$ cat src/rtl/sar_search_pkg.sv
`default_nettype none
// ============================================================================
//  Module      : sar_search_pkg
//  Description : Shared types and constants for the signed SAR search block:
//                FSM state encoding, responder verdict encodings, and a
//                helper returning the signed min/max of a given width.
//  Revision    : 1.0 - initial release
// ============================================================================
package sar_search_pkg;

    // Search controller states
    typedef enum logic [1:0] {
        IDLE  = 2'd0,
        PROBE = 2'd1,
        DONE  = 2'd2
    } state_t;

    // Verdict vector is ordered {less, equal, greater}; anything not listed is
    // an inconsistent (non one-hot) response.
    localparam logic [2:0] LESS    = 3'b100;
    localparam logic [2:0] EQUAL   = 3'b010;
    localparam logic [2:0] GREATER = 3'b001;

    // Most negative (want_max=0) or most positive (want_max=1) two's-complement
    // value representable in 'width' bits.
    function automatic logic signed [31:0] signed_limit(input int width, input logic want_max);
        logic signed [31:0] mag;
        mag = 32'sd1 <<< (width - 1);
        return want_max ? (mag - 32'sd1) : -mag;
    endfunction

endpackage
`default_nettype wire

$ cat src/rtl/sar_midpoint.sv
`default_nettype none
// ============================================================================
//  Module      : sar_midpoint
//  Description : Combinational floor-average of two (W+1)-bit signed bounds
//                plus the empty-interval (lo > hi) flag.
//  Revision    : 1.0 - initial release
// ============================================================================
module sar_midpoint
    import sar_search_pkg::*;
#(
    parameter int W = 4
) (
    input  logic signed [W:0] lo_i,
    input  logic signed [W:0] hi_i,
    output logic signed [W:0] mid_o,
    output logic              lo_gt_hi_o
);

    localparam int W1 = W + 1;

    // One extra bit so lo+hi never overflows before the halving shift.
    logic signed [W+1:0] w_sum;

    assign w_sum      = {lo_i[W], lo_i} + {hi_i[W], hi_i};
    // Arithmetic shift floors toward -inf; result always fits in W+1 bits.
    assign mid_o      = W1'(w_sum >>> 1);
    assign lo_gt_hi_o = (lo_i > hi_i);

endmodule
`default_nettype wire

$ cat src/rtl/sar_search_signed.sv
`default_nettype none
// ============================================================================
//  Module      : sar_search_signed
//  Description : Binary-search initiator for an external signed comparator.
//                Drives probe values, consumes less/equal/greater verdicts,
//                and converges on the value the responder calls "equal".
//                Optional macro SAR_SEARCH_STATS_EN adds o_probe_count.
//  Revision    : 1.0 - initial release
// ============================================================================
module sar_search_signed
    import sar_search_pkg::*;
#(
    parameter int W = 4
) (
    input  logic                      i_clk,
    input  logic                      i_rst,
    input  logic                      i_start,
    output logic                      o_busy,
    output logic [W-1:0]              o_probe,
    output logic                      o_probe_valid,
    input  logic                      i_resp_valid,
    input  logic                      i_less,
    input  logic                      i_equal,
    input  logic                      i_greater,
    output logic                      o_done,
    output logic                      o_found,
    output logic                      o_error,
`ifdef SAR_SEARCH_STATS_EN
    output logic [$clog2(W+2)-1:0]    o_probe_count,
`endif
    output logic [W-1:0]              o_result
);

    localparam int              W1      = W + 1;
    localparam logic signed [W:0] LO_INIT = W1'(signed_limit(W, 1'b0));
    localparam logic signed [W:0] HI_INIT = W1'(signed_limit(W, 1'b1));
    localparam logic signed [W:0] ONE     = W1'(1);

    state_t              state_q, state_d;
    logic signed [W:0]   lo_q, lo_d;
    logic signed [W:0]   hi_q, hi_d;
    logic signed [W:0]   mid_q, mid_d;
    logic                found_q, found_d;
    logic                error_q, error_d;
    logic [W-1:0]        result_q, result_d;

    logic                w_accept;
    logic                w_handshake;
    logic [2:0]          w_verdict;
    logic signed [W:0]   w_mid_next;
    logic                w_lo_gt_hi;

    assign w_accept    = i_start && ((state_q == IDLE) || (state_q == DONE));
    assign w_handshake = (state_q == PROBE) && i_resp_valid;
    assign w_verdict   = {i_less, i_equal, i_greater};

    // Next search bounds: full range on a new search, narrowed on a verdict.
    always_comb begin
        lo_d = lo_q;
        hi_d = hi_q;
        if (w_accept) begin
            lo_d = LO_INIT;
            hi_d = HI_INIT;
        end else if (w_handshake) begin
            if (w_verdict == LESS) begin
                lo_d = mid_q + ONE;
            end else if (w_verdict == GREATER) begin
                hi_d = mid_q - ONE;
            end
        end
    end

    // Midpoint and emptiness of the *updated* interval, so the next probe is
    // ready the cycle after a handshake.
    sar_midpoint #(
        .W (W)
    ) u_midpoint (
        .lo_i       (lo_d),
        .hi_i       (hi_d),
        .mid_o      (w_mid_next),
        .lo_gt_hi_o (w_lo_gt_hi)
    );

    // Next-state and result logic.
    always_comb begin
        state_d  = state_q;
        found_d  = found_q;
        error_d  = error_q;
        result_d = result_q;
        mid_d    = mid_q;
        case (state_q)
            IDLE, DONE: begin
                if (w_accept) begin
                    state_d = PROBE;
                    found_d = 1'b0;
                    error_d = 1'b0;
                    mid_d   = w_mid_next;
                end else begin
                    state_d = IDLE;
                end
            end
            PROBE: begin
                if (w_handshake) begin
                    case (w_verdict)
                        EQUAL: begin
                            state_d  = DONE;
                            found_d  = 1'b1;
                            result_d = mid_q[W-1:0];
                        end
                        LESS, GREATER: begin
                            // An empty interval means the responder contradicted itself.
                            if (w_lo_gt_hi) begin
                                state_d = DONE;
                                error_d = 1'b1;
                            end else begin
                                mid_d = w_mid_next;
                            end
                        end
                        default: begin
                            state_d = DONE;
                            found_d = 1'b0;
                            error_d = 1'b1;
                        end
                    endcase
                end
            end
            default: state_d = IDLE;
        endcase
    end

    // State and datapath registers.
    always_ff @(posedge i_clk) begin
        if (i_rst) begin
            state_q  <= IDLE;
            lo_q     <= '0;
            hi_q     <= '0;
            mid_q    <= '0;
            found_q  <= 1'b0;
            error_q  <= 1'b0;
            result_q <= '0;
        end else begin
            state_q  <= state_d;
            lo_q     <= lo_d;
            hi_q     <= hi_d;
            mid_q    <= mid_d;
            found_q  <= found_d;
            error_q  <= error_d;
            result_q <= result_d;
        end
    end

    assign o_busy        = (state_q == PROBE);
    assign o_probe_valid = (state_q == PROBE);
    assign o_done        = (state_q == DONE);
    assign o_probe       = mid_q[W-1:0];
    assign o_found       = found_q;
    assign o_error       = error_q;
    assign o_result      = result_q;

`ifdef SAR_SEARCH_STATS_EN
    localparam int CNT_W = $clog2(W + 2);

    logic [CNT_W-1:0] cnt_q, cnt_d;

    // Probe counter: restarts with each accepted search, counts handshakes.
    always_comb begin
        cnt_d = cnt_q;
        if (w_accept) begin
            cnt_d = '0;
        end else if (w_handshake) begin
            cnt_d = cnt_q + CNT_W'(1);
        end
    end

    // Probe counter register.
    always_ff @(posedge i_clk) begin
        if (i_rst) begin
            cnt_q <= '0;
        end else begin
            cnt_q <= cnt_d;
        end
    end

    // A search can never need more than W+1 probes.
    always_ff @(posedge i_clk) begin
        if (!i_rst) begin
            assert (cnt_q <= CNT_W'(W + 1));
        end
    end

    assign o_probe_count = cnt_q;
`endif

endmodule
`default_nettype wire

$ cat config.mk
export PLATFORM = asap7
export DESIGN_NAME = sar_search_signed
export DESIGN_NICKNAME = d
export VERILOG_FILES = /design/src/rtl/sar_search_pkg.sv /design/src/rtl/sar_midpoint.sv /design/src/rtl/sar_search_signed.sv
export SDC_FILE = /design/constraint.sdc
export NUM_CORES = 1
export LEC_CHECK = 0
export BUFFER_PORTS_ARGS = -buffer_cell BUFx2_ASAP7_75t_R
export CAP_MARGIN = 20
export CELL_PAD_IN_SITES_DETAIL_PLACEMENT = 1
export CELL_PAD_IN_SITES_GLOBAL_PLACEMENT = 1
export CORE_UTILIZATION = 42
export CORNER = TC
export CTS_BUF_LIST = BUFx2_ASAP7_75t_R BUFx4_ASAP7_75t_R BUFx8_ASAP7_75t_R
export DETAILED_ROUTE_END_ITERATION = 16
export GPL_TIMING_DRIVEN = 1
export PLACE_DENSITY_LB_ADDON = 0.1
export SLEW_MARGIN = 40
export SYNTH_ARGS = -nofsm -noshare
export SYNTH_HDL_FRONTEND = slang
export SYNTH_SLANG_ARGS = --single-unit
export TNS_END_PERCENT = 10
$ cat constraint.sdc
# times in ps, capacitances in fF
create_clock -name i_clk -period 400 [get_ports i_clk]
set_input_delay 40 -clock i_clk [delete_from_list [all_inputs] [get_ports i_clk]]
set_output_delay 40 -clock i_clk [all_outputs]
set_load 0.5 [all_outputs]
After elaboration in Yosys (flattened, before gate mapping). Cells that the tools add are included.

Flip-flop bits (word level): 23. Word-level logic and storage cells: 60. Output and inout port bits: 13.

Order comparisons: 1. Equality and inequality tests: 12. Add/sub/neg operators: 3. Multiplexer cells: 25. Reductions and logical operators: 12.

Operator list (number): $mux 5 (11); $pmux 5 s2 (1); $reduce_and 5->1 (2); $ne 2x2->1 const B (4); $pmux 1 s2 (4); $add 5x5->6 (1); $mux 2 (3); $add 5x2->5 const B (1); $gt 5x5->1 (1); $mux 1 (5); $sub 5x2->5 const B (1); $ne 2x1->1 const B (2); $pmux 2 s2 (1); $reduce_and 4->1 (1); $reduce_or 2->1 (2); $eq 3x1->1 const B (1); $eq 3x2->1 const B (1); $eq 3x3->1 const B (1); $ne 3x2->1 const B (1); $reduce_and 3->1 (1); $eq 2x1->1 const B (1); $eq 2x2->1 const B (1); $logic_and 1x1->1 (2); $logic_not 2->1 (1); other kinds (3) (3).

Depth between registers and ports, before layout. Gate-level depths: netlist of the first run.

Word-level depth: 10. Gate-level depth with buffers: 14.

Modules after synthesis. A second synthesis of the first run with hierarchy kept.

Cell total of the unflattened synthesis: 183. Area, all modules: 22.468 um^2.

By module, submodules not included: sar_search_signed (instances 1, area each 19.770 um^2, cells each 158, seq. area each 6.707 um^2); sar_midpoint (instances 1, area each 2.697 um^2, cells each 25, seq. area each 0.000 um^2).

Worst setup path after synthesis of the first run. Ideal clock, no wire load.

Path type: reg-to-reg. Start: register state_q[0]. End: register mid_q[3]. Stages on the path, launching flop included: 15. Slack: -32.9 ps. Path buffers: 1. Arrival time: 412.8 ps. Required time: 379.9 ps. Cells stage by stage: DFFHQNx1 INVx3 AND4x2 BUFx6f AND3x1 AO21x1 INVx1 NAND2x1 FAx1 FAx1 FAx1 FAx1 INVx1 AO211x2 OA211x2.

Longest elaborated chain between the ends: 9. Elaborated cells between the ends (all ways): 24.

Ends and longest elaborated chain: from (decl) (RTL line sar_search_signed.sv:39) `state_t state_q, state_d;`; from (signal assigned) (RTL line sar_search_signed.sv:142) `state_q <= state_d;`; $eq 2x1->1 (tied with other cells) (RTL line sar_search_signed.sv:54, sar_search_signed.sv:91); $logic_and 1x1->1 / $logic_or 1x1->1 (equally long branches) (RTL line sar_search_signed.sv:54, sar_search_signed.sv:53); $mux 5 / $logic_and 1x1->1 (equally long branches) (RTL line sar_search_signed.sv:64, sar_search_signed.sv:53); $mux 5 (RTL line sar_search_signed.sv:61) `if (w_accept) begin`; $add 5x5->6 (RTL line sar_midpoint.sv:24) `assign w_sum = {lo_i[W], lo_i} + {hi_i[W], hi_i};`; $mux 5 (RTL line sar_search_signed.sv:112) `if (w_lo_gt_hi) begin`; $mux 5 (RTL line sar_search_signed.sv:104) `case (w_verdict)`; $mux 5 (RTL line sar_search_signed.sv:103) `if (w_handshake) begin`; $pmux 5 s2 (RTL line sar_search_signed.sv:91) `case (state_q)`; to (signal assigned) (RTL line sar_search_signed.sv:145) `mid_q <= mid_d;`; to (decl) (RTL line sar_search_signed.sv:42) `logic signed [W:0] mid_q, mid_d;`.

Parallel ways exist; a longest one is shown, timed or not. The select of a mux whose other input is x is not followed. A chain may end at the register's enable or synchronous reset.

Final worst setup path of the first run. Ends and elaborated chain as after synthesis.

==> flow_summary.ini, run 1 <==
[place]
post-place-cells = 248
port_buffers = 19
hpwl_microns = 355.9
place_congestion = 0.5205

[cells_and_area]
fillCellCount = 366
fin_util = 0.5050
area_delta_synth_final_pct = 17.65
antenna_cells = 0
final_cells = 252
layout_common_cells = INVx1, DFFHQNx1, BUFx3
drive_gt1_frac = 0.4750
final_common_cell = INVx1
fin_nets = 212

[clocking]
clock_latency_ps = 50
postCtsHoldBufs = 0
cts_buffers = 3
path_clk_slew_ps = 42
cts_sinks = 23
cts_buffer_depth = 2
root_buffer = BUFx2
cts_tree = built
cts.htree.levels = 1

[job]
drv_cap = 0

[routing]
wl_per_cell_microns = 1.706
vias = 1529
drc_errors = 0
wl_microns = 430
drt-initial-drc-count = 25
ant_nets = 0
routed_via_density = 6.067
first_pass_iters = 3

[yosys]
syn-num-nets = 181
synth.distinct_cells = 34
syn_inst = 170
synth-seq-cells = 23
synth-main-ff-cell = DFFHQNx1
synth_warnings = 1
ys_seq_area_frac = 0.3146
synth_area_sq_um = 21.32
synthArstFlopShare = 0
avgSynthCellArea_sq_um = 0.1254

[pwr]
seqPwrFrac = 0.488
peakVddDrop_v = 0.001441
total_power_uw = 156.8
combPwrFrac = 0.321
leakage_nw = 21.94
p_switching_uw = 49.07
switching_share = 0.3128
internal-power_uw = 107.8
p_per_area_mw_per_mm2 = 6254
pwr-share-clk = 0.191

[floorplanning]
dieHeight_microns = 9.124
num_rows = 26
dieArea_sq_um = 83.25
die_w_microns = 9.124
initial_core_util = 0.4292
core_sq_um = 49.66
ios = 20

[timing]
setup_violations = 2
finalHoldViolCount = 0
final_max_slew_viol_count = 0
skew_ps = 5.205
period_minus_slack_ps = 425.9
clock.fmax_ghz = 2.348
rsz0062_at_grt = true
tightest_slew_ps = 110.2
worst_slack_ps = -25.87
maxSlewHeadroom = 0.6558
period_share = 1.065

[global_routing]
gr-usage-m2 = 0.1469
grt_first_pass_wirelength_microns = 695
grt_max_degree = 19
grtUsagem4 = 0.01341
global_route.usage.m3 = 0.1317
busiest_layer = M2
grt_overflow = 0
grt_pass1_vias = 1484
grt_usage = 0.06433

[worst_setup_path]
worstPathArrival_ps = 463
required_ps = 438
cp-end-kind = flop
critPathKind = flop to flop
critPathMaxFanout = 7
startpoint_type = flop

[run_status]
status = finished with violations
violations = setup timing

[min_path]
min_path_type = primary input to flop
[sequential cells by signal, indices dropped and copies added, names as in the netlist]
register	flops
o_result	4
hi_q	5
lo_q	5
mid_q	5
o_found	1
o_error	1
state_q	2
[power groups by stage]
stage | clock (mW) | combinational [mW] | sequential [mW]
detailed placement | 0 | 0.0503 | 0.0797
global route | 0.0332 | 0.0528 | 0.0767
global placement | 0 | 0.0499 | 0.0795
finish | 0.0300 | 0.0503 | 0.0765
floorplan | 0 | 0.0425 | 0.0783
CTS | 0.0308 | 0.0506 | 0.0765
[path summary, 6_finish.rpt]
kind / from / to / slack, ps / depth (start not counted)
min: i_rst / state_q[0]$_SDFFE_PP0P_ / 4 / 2
max: state_q[0]$_SDFFE_PP0P_ / mid_q[3]$_SDFFE_PP0P_ / -26 / 13
min reg2reg: o_error$_SDFFE_PP0P_ / o_error$_SDFFE_PP0P_ / 67 / 2
max reg2reg: state_q[0]$_SDFFE_PP0P_ / mid_q[3]$_SDFFE_PP0P_ / -26 / 13
[stage by stage]
step                worst slack, ps  TNS, ps  hold slack (ps)  cell area [sq um]
global route                 -41.03   -67.65            3.645              25.08
floorplan                    -32.89   -41.81            43.22              21.32
detailed placement           -23.94   -23.94            66.86              24.80
global placement             -18.91   -18.91            66.28              24.80
finish                       -25.87   -27.26            4.284              25.08
CTS                          -26.19   -27.56            4.239              25.08
[worst max-delay path: stages (launching register included)]
cell      delay, ps
DFFHQNx1         68
INVx3            12
AND4x2           50
AND3x1           30
AO21x1           20
INVx1            11
NAND2x1          17
FAx1             24
FAx1             34
FAx1             33
FAx1             49
INVx1            15
AO211x2          23
OA211x2          26
[kinds of logic after synthesis]
kind of cell	after synthesis	synth area share
AOI/OAI and AO/OA	46	0.2695
xor gates and xnor gates	6	0.04583
adders and majority gates	4	0.03830
buffers and inverters	44	0.1259
DFF	23	0.3146
and+or+nand+nor	47	0.2059
[area by class of cell]
| type | instances | area [sq um] | share of cell area |
|---|---|---|---|
| Tap cell | 52 | 1.516 | 0.06047 |
| Sequential cell | 23 | 6.707 | 0.2674 |
| Inverter | 28 | 1.254 | 0.05000 |
| Clock inverter | 1 | 0.05832 | 0.002326 |
| Multi-Input combinational cell | 103 | 11.93 | 0.4756 |
| Clock buffer | 3 | 0.2187 | 0.008721 |
| Timing Repair Buffer | 42 | 3.397 | 0.1355 |
[synth_stat cells, types with 2 or more instances]
cell type | count | area (sq um)
OA211x2 | 15 | 1.750
AND4x2 | 2 | 0.2333
AO21x1 | 10 | 0.8748
AND2x2 | 11 | 0.9623
BUFx3 | 3 | 0.2624
INVx1 | 27 | 1.181
BUFx6f | 3 | 0.4374
OR3x1 | 4 | 0.3499
NAND2x1 | 11 | 0.9623
FAx1 | 4 | 0.8165
AND3x1 | 4 | 0.3499
OAI21x1 | 2 | 0.2333
AND4x1 | 2 | 0.2041
XNOR2x2 | 4 | 0.6415
BUFx2 | 10 | 0.7290
DFFHQNx1 | 23 | 6.707
OR2x2 | 2 | 0.1750
OA21x2 | 2 | 0.2041
AOI21x1 | 5 | 0.5832
AO211x2 | 5 | 1.166
NOR2x1 | 7 | 0.6124
AO32x1 | 2 | 0.2333
[metal layers]
layer	wire, microns	part of all wire
M7	0	0
M6	0	0
M2	184	0.43
M4	17	0.040
M5	13	0.030
M3	215	0.50
[timing repair]
action | 4_1_cts | 5_1_grt
gates resized for setup | 0 | 0
pin swaps | 0 | 1
endpoints found under the setup margin | 2 | 3
cloned | 0 | 0
setup buffers | 0 | 0
Power figures use the tool's default switching activity.
==> inputs of run 2 (changes only) <==
- SKIP_LAST_GASP: default -> 1
- clock period: 400 -> 370 ps (I/O delays scaled with it)
==> run 2 against run 1 <==
The flow still finishes with violations (setup timing). Final cell count increased by 5.6%. Utilization increased by 2.7 points. First-iteration DRC count fell by 32%. Critical path depth is 1 lower. Sequential cell count unchanged. Sequential share of layout area down 1.3 points. Die area did not move. Register-to-register slack worse by 35 ps. Non-clock buffer count up 13. Critical path type unchanged. Largest power group unchanged. Highest routed layer unchanged.
==> flow_summary.ini, run 2 (synthesis gave the netlist of run 1 again) <==
[run_status]
status = finished with violations
violations = setup timing

[place]
hpwl_microns = 366.9
dp_slack_ps = -65.61
place_congestion = 0.5264
place_area_sq_um = 25.50
port_buffers = 19

[clocking]
path_clk_slew_ps = 41
root_buffer = BUFx2
cts_buffers = 3
cts_sinks = 23
cts_tree = built
postCtsHoldBufs = 0
clock_latency_ps = 50
cts.htree.levels = 1
cts_buffer_depth = 2

[floorplanning]
num_rows = 26
dieHeight_microns = 9.124
die_w_microns = 9.124
ios = 20
dieArea_sq_um = 83.25
initial_core_util = 0.4292
core_sq_um = 49.66

[cells_and_area]
layout_common_cells = BUFx3, INVx1, BUFx2, DFFHQNx1, OA211x2
area_delta_synth_final_pct = 23.87
antenna_cells = 0
final_common_cell = BUFx3
final_area_sq_um = 26.40
drive_gt1_frac = 0.5093
fin_util = 0.5317
fillCellCount = 370
fin_nets = 226
top_regs = hi_q: 5 flops, lo_q: 5 flops, mid_q: 5 flops

[worst_setup_path]
critPathMaxFanout = 5
cp-end-kind = flop
critPathKind = flop to flop
ff2ff_setup_slack_ps = -61
required_ps = 409
worstPathArrival_ps = 470
critPathLaunch = state_q[0]$_SDFFE_PP0P_
r2r-start = state_q[0]$_SDFFE_PP0P_
reg2reg_depth = 12
worst_r2r_endpoint = mid_q[3]$_SDFFE_PP0P_
startpoint_type = flop

[timing]
clock.fmax_ghz = 2.322
final_max_slew_viol_count = 0
period_minus_slack_ps = 430.7
rsz0062_at_grt = true
period_share = 1.164
worst_slack_ps = -60.71
tightest_slew_ps = 118.0
maxSlewHeadroom = 0.6312
setup_violations = 8
skew_ps = 4.198
finalHoldViolCount = 0

[pwr]
leakage_nw = 24.32
p_per_area_mw_per_mm2 = 6679
peakVddDrop_v = 0.001300

[global_routing]
grt_first_pass_wirelength_microns = 785
grt_pass1_vias = 1640
grt_max_degree = 19
grt_usage = 0.07242
grt_overflow = 0

[routing]
wl_per_cell_microns = 1.778
ant_nets = 0
drc_errors = 0
vias = 1634
drt-initial-drc-count = 17
routed_via_density = 6.143
wl_microns = 473
first_pass_iters = 4

[min_path]
hold_end = state_q[0]$_SDFFE_PP0P_
min_path_type = primary input to flop
hold_depth = 2
min_from = i_rst

[job]
drv_cap = 0
run 2: changes by cell type in the layout (fill, tap and decap cells not counted), sizes merged:
cell | before | now
INV | 29 | 28
BUF | 45 | 59
AND4 | 4 | 5
run 2: repair_timing:
action / in CTS / in global routing
gates cloned: 1 / 0
pin swaps: 11 / 4
resized for setup: 1 / 0
endpoints found under the setup margin: 8 / 8
setup buffers: 5 / 0
run 2: worst max-delay path by stage:
stage	cells past startpoint	to	slack, ps
final	12	mid_q[3]$_SDFFE_PP0P_	-61
after detailed placement	14	mid_q[3]$_SDFFE_PP0P_	-66
after global placement	14	mid_q[3]$_SDFFE_PP0P_	-54
after CTS	12	mid_q[3]$_SDFFE_PP0P_	-65
after global routing	13	mid_q[3]$_SDFFE_PP0P_	-76
after floorplan	14	mid_q[3]$_SDFFE_PP0P_	-63
run 2: metal layers:
metal	global-route usage	wire [microns]	vias up
M1	-	-	645
M2	0.1570	187	908
M3	0.1580	246	60
M4	0.01149	23	21
M5	0.02202	16	0
M6	0	0	0
M7	0	0	-
run 2: worst max-delay path: stages, from the launching register on:
cell      delay (ps)
DFFHQNx1          68
INVx3             12
AND4x2            47
BUFx3             24
AO21x1            18
OA211x2           32
FAx1              26
FAx1              34
FAx1              36
FAx1              57
INVx1             15
AO211x2           23
OA211x2           26
run 2: where the power goes:
| group | internal, mW | total [mW] | switching, mW | leakage [nW] |
|---|---|---|---|---|
| clock network | 0.0111 | 0.0343 | 0.0232 | 0.273 |
| logic | 0.0324 | 0.0599 | 0.0275 | 18.9 |
| registers | 0.0783 | 0.0821 | 0.00378 | 5.14 |
run 2: metrics by stage:
step	setup TNS, ps	power (mW)	hold slack [ps]	instances
detailed placement	-169.3	0.1429	65.04	256
global route	-282.8	0.1816	3.426	266
CTS	-198.4	0.1768	3.715	266
finish	-198.9	0.1764	3.648	266
global placement	-132.9	0.1423	63.64	256
floorplan	-133.0	0.1306	40.22	170
run 2: area by class of cell:
cell class                      count  area [sq um]  area share
Timing Repair Buffer               55         4.593      0.1739
Sequential cell                    23         6.707      0.2540
Tap cell                           52         1.516     0.05743
Clock buffer                        4        0.2916     0.01104
Inverter                           28         1.268     0.04804
Multi-Input combinational cell    104         12.03      0.4555
==> inputs of run 3 (changes only) <==
- HOLD_SLACK_MARGIN: default -> 2.0
- SKIP_LAST_GASP: 1 -> default
==> run 3 against run 2 <==
The flow still finishes with violations (setup timing). First-iteration DRC count increased by 18%. Utilization grew 0.15 points. Register-to-register slack improved by 3 ps. Sequential power barely moved. Sequential share of layout area fell by 0.070 points. Via count hardly changed. Sequential cell count unchanged. Cell area grew 0.28%. Power is 0.33% higher. Die area unchanged. Final cell count is the same. Count of clock-buffer cells in the layout unchanged. Critical path type unchanged. Highest routed layer unchanged.
==> flow_summary.ini, run 3 (synthesis gave the netlist of run 1 again) <==
[routing]
routed_via_density = 6.139
ant_nets = 0
drt-initial-drc-count = 20
wl_microns = 471
wl_per_cell_microns = 1.771
vias = 1633
first_pass_iters = 4
drc_errors = 0

[floorplanning]
dieArea_sq_um = 83.25
core_sq_um = 49.66
initial_core_util = 0.4292
dieHeight_microns = 9.124
ios = 20
die_w_microns = 9.124
num_rows = 26

[worst_setup_path]
crit_top_cell = FAx1
cp-end-kind = flop
required_ps = 409
crit_chain = INVx3 -> AND4x2 -> BUFx3 -> AO21x1 -> OA211x2 -> FAx1 -> FAx1 -> FAx1 -> FAx1 -> INVx1 -> AO211x2 -> OA211x2
slowest_stage = DFFHQNx1
crit_buf_inv = 3
critPathKind = flop to flop
critPathMaxFanout = 5
slowest_delay_ps = 68
worstPathArrival_ps = 467
startpoint_type = flop
path_delay_family = adder cells

[clocking]
path_clk_slew_ps = 40
postCtsHoldBufs = 0
cts_sinks = 23
cts_tree = built
cts.htree.levels = 1
cts_buffers = 3
clock_latency_ps = 50
cts_buffer_depth = 2
root_buffer = BUFx2

[cells_and_area]
fin_util = 0.5332
fin_nets = 226
fillCellCount = 369
area_delta_synth_final_pct = 24.21
layout_common_cells = BUFx3, INVx1, BUFx2, DFFHQNx1, OA211x2
final_common_cell = BUFx3
final_area_sq_um = 26.48
top_regs = hi_q: 5 flops, lo_q: 5 flops, mid_q: 5 flops
drive_gt1_frac = 0.5140
antenna_cells = 0
final_cells = 266

[timing]
final_max_slew_viol_count = 0
skew_ps = 4.735
clock.fmax_ghz = 2.339
setup_violations = 8
tightest_slew_ps = 117.3
rsz0062_at_grt = true
fin_tns_setup_ps = -186.6
period_minus_slack_ps = 427.5
period_share = 1.155
finalHoldViolCount = 0
worst_slack_ps = -57.48
maxSlewHeadroom = 0.6336

[min_path]
min_path_type = primary input to flop

[pwr]
leakage_nw = 24.45
peakVddDrop_v = 0.001321
p_per_area_mw_per_mm2 = 6683

[global_routing]
grt_usage = 0.07242
grt_overflow = 0
grt_first_pass_wirelength_microns = 785
grt_pass1_vias = 1648
grt_max_degree = 19

[place]
hpwl_microns = 366.9
place_area_sq_um = 25.50
place_congestion = 0.5264
post-place-cells = 256
port_buffers = 19
dp_slack_ps = -65.61

[run_status]
status = finished with violations
violations = setup timing

[job]
drv_cap = 0
==> run 3: cell type report <==
class | instances | area, sq um | area share
Multi-Input combinational cell | 104 | 12.03 | 0.4543
Sequential cell | 23 | 6.707 | 0.2533
Timing Repair Buffer | 55 | 4.651 | 0.1757
Tap cell | 52 | 1.516 | 0.05727
Inverter | 28 | 1.283 | 0.04846
Clock buffer | 4 | 0.2916 | 0.01101
==> run 3: worst register-to-register path, stage by stage, from the launching register on <==
cell and delay, ps:
DFFHQNx1 68, INVx3 12, AND4x2 47, BUFx3 25, AO21x1 18, OA211x2 32, FAx1 26, FAx1 34
FAx1 36, FAx1 55, INVx1 15, AO211x2 23, OA211x2 26
==> run 3: stage by stage <==
stage	power, mW	hold WS [ps]
3_3_place_gp	0.1423	63.64
5_1_grt	0.1822	3.426
6_report	0.1769	3.869
3_5_place_dp	0.1429	65.04
2_1_floorplan	0.1306	40.22
4_1_cts	0.1772	3.715
==> run 3: routing by layer <==
metal | track usage | vias up | wire length, microns
M5 | 0.02202 | 0 | 15
M6 | 0 | 0 | 0
M4 | 0.01149 | 21 | 20
M7 | 0 | - | 0
M2 | 0.1570 | 903 | 189
M1 | - | 645 | -
M3 | 0.1580 | 64 | 245
==> run 3: power by group <==
part	leakage, nW	total (mW)	switching [mW]	internal [mW]
combinational	19.0	0.0604	0.0276	0.0328
clock	0.273	0.0344	0.0234	0.0111
sequential	5.14	0.0821	0.00377	0.0783
total	24.5	0.177	0.0547	0.122
==> run 3: what timing repair did <==
action | in CTS | in global routing
setup buffers | 5 | 0
resized for setup | 2 | 1
cloned | 1 | 0
setup endpoints to repair | 8 | 8
pin swaps | 12 | 7
==> run 3: worst paths after layout <==
kind	from	to	slack (ps)	cells after the start
worst max-delay path	state_q[0]$_SDFFE_PP0P_	mid_q[3]$_SDFFE_PP0P_	-57	12
worst min-delay path	i_rst	state_q[0]$_SDFFE_PP0P_	4	2
worst max register to register	state_q[0]$_SDFFE_PP0P_	mid_q[3]$_SDFFE_PP0P_	-57	12
worst min register to register	o_error$_SDFFE_PP0P_	o_error$_SDFFE_PP0P_	67	2
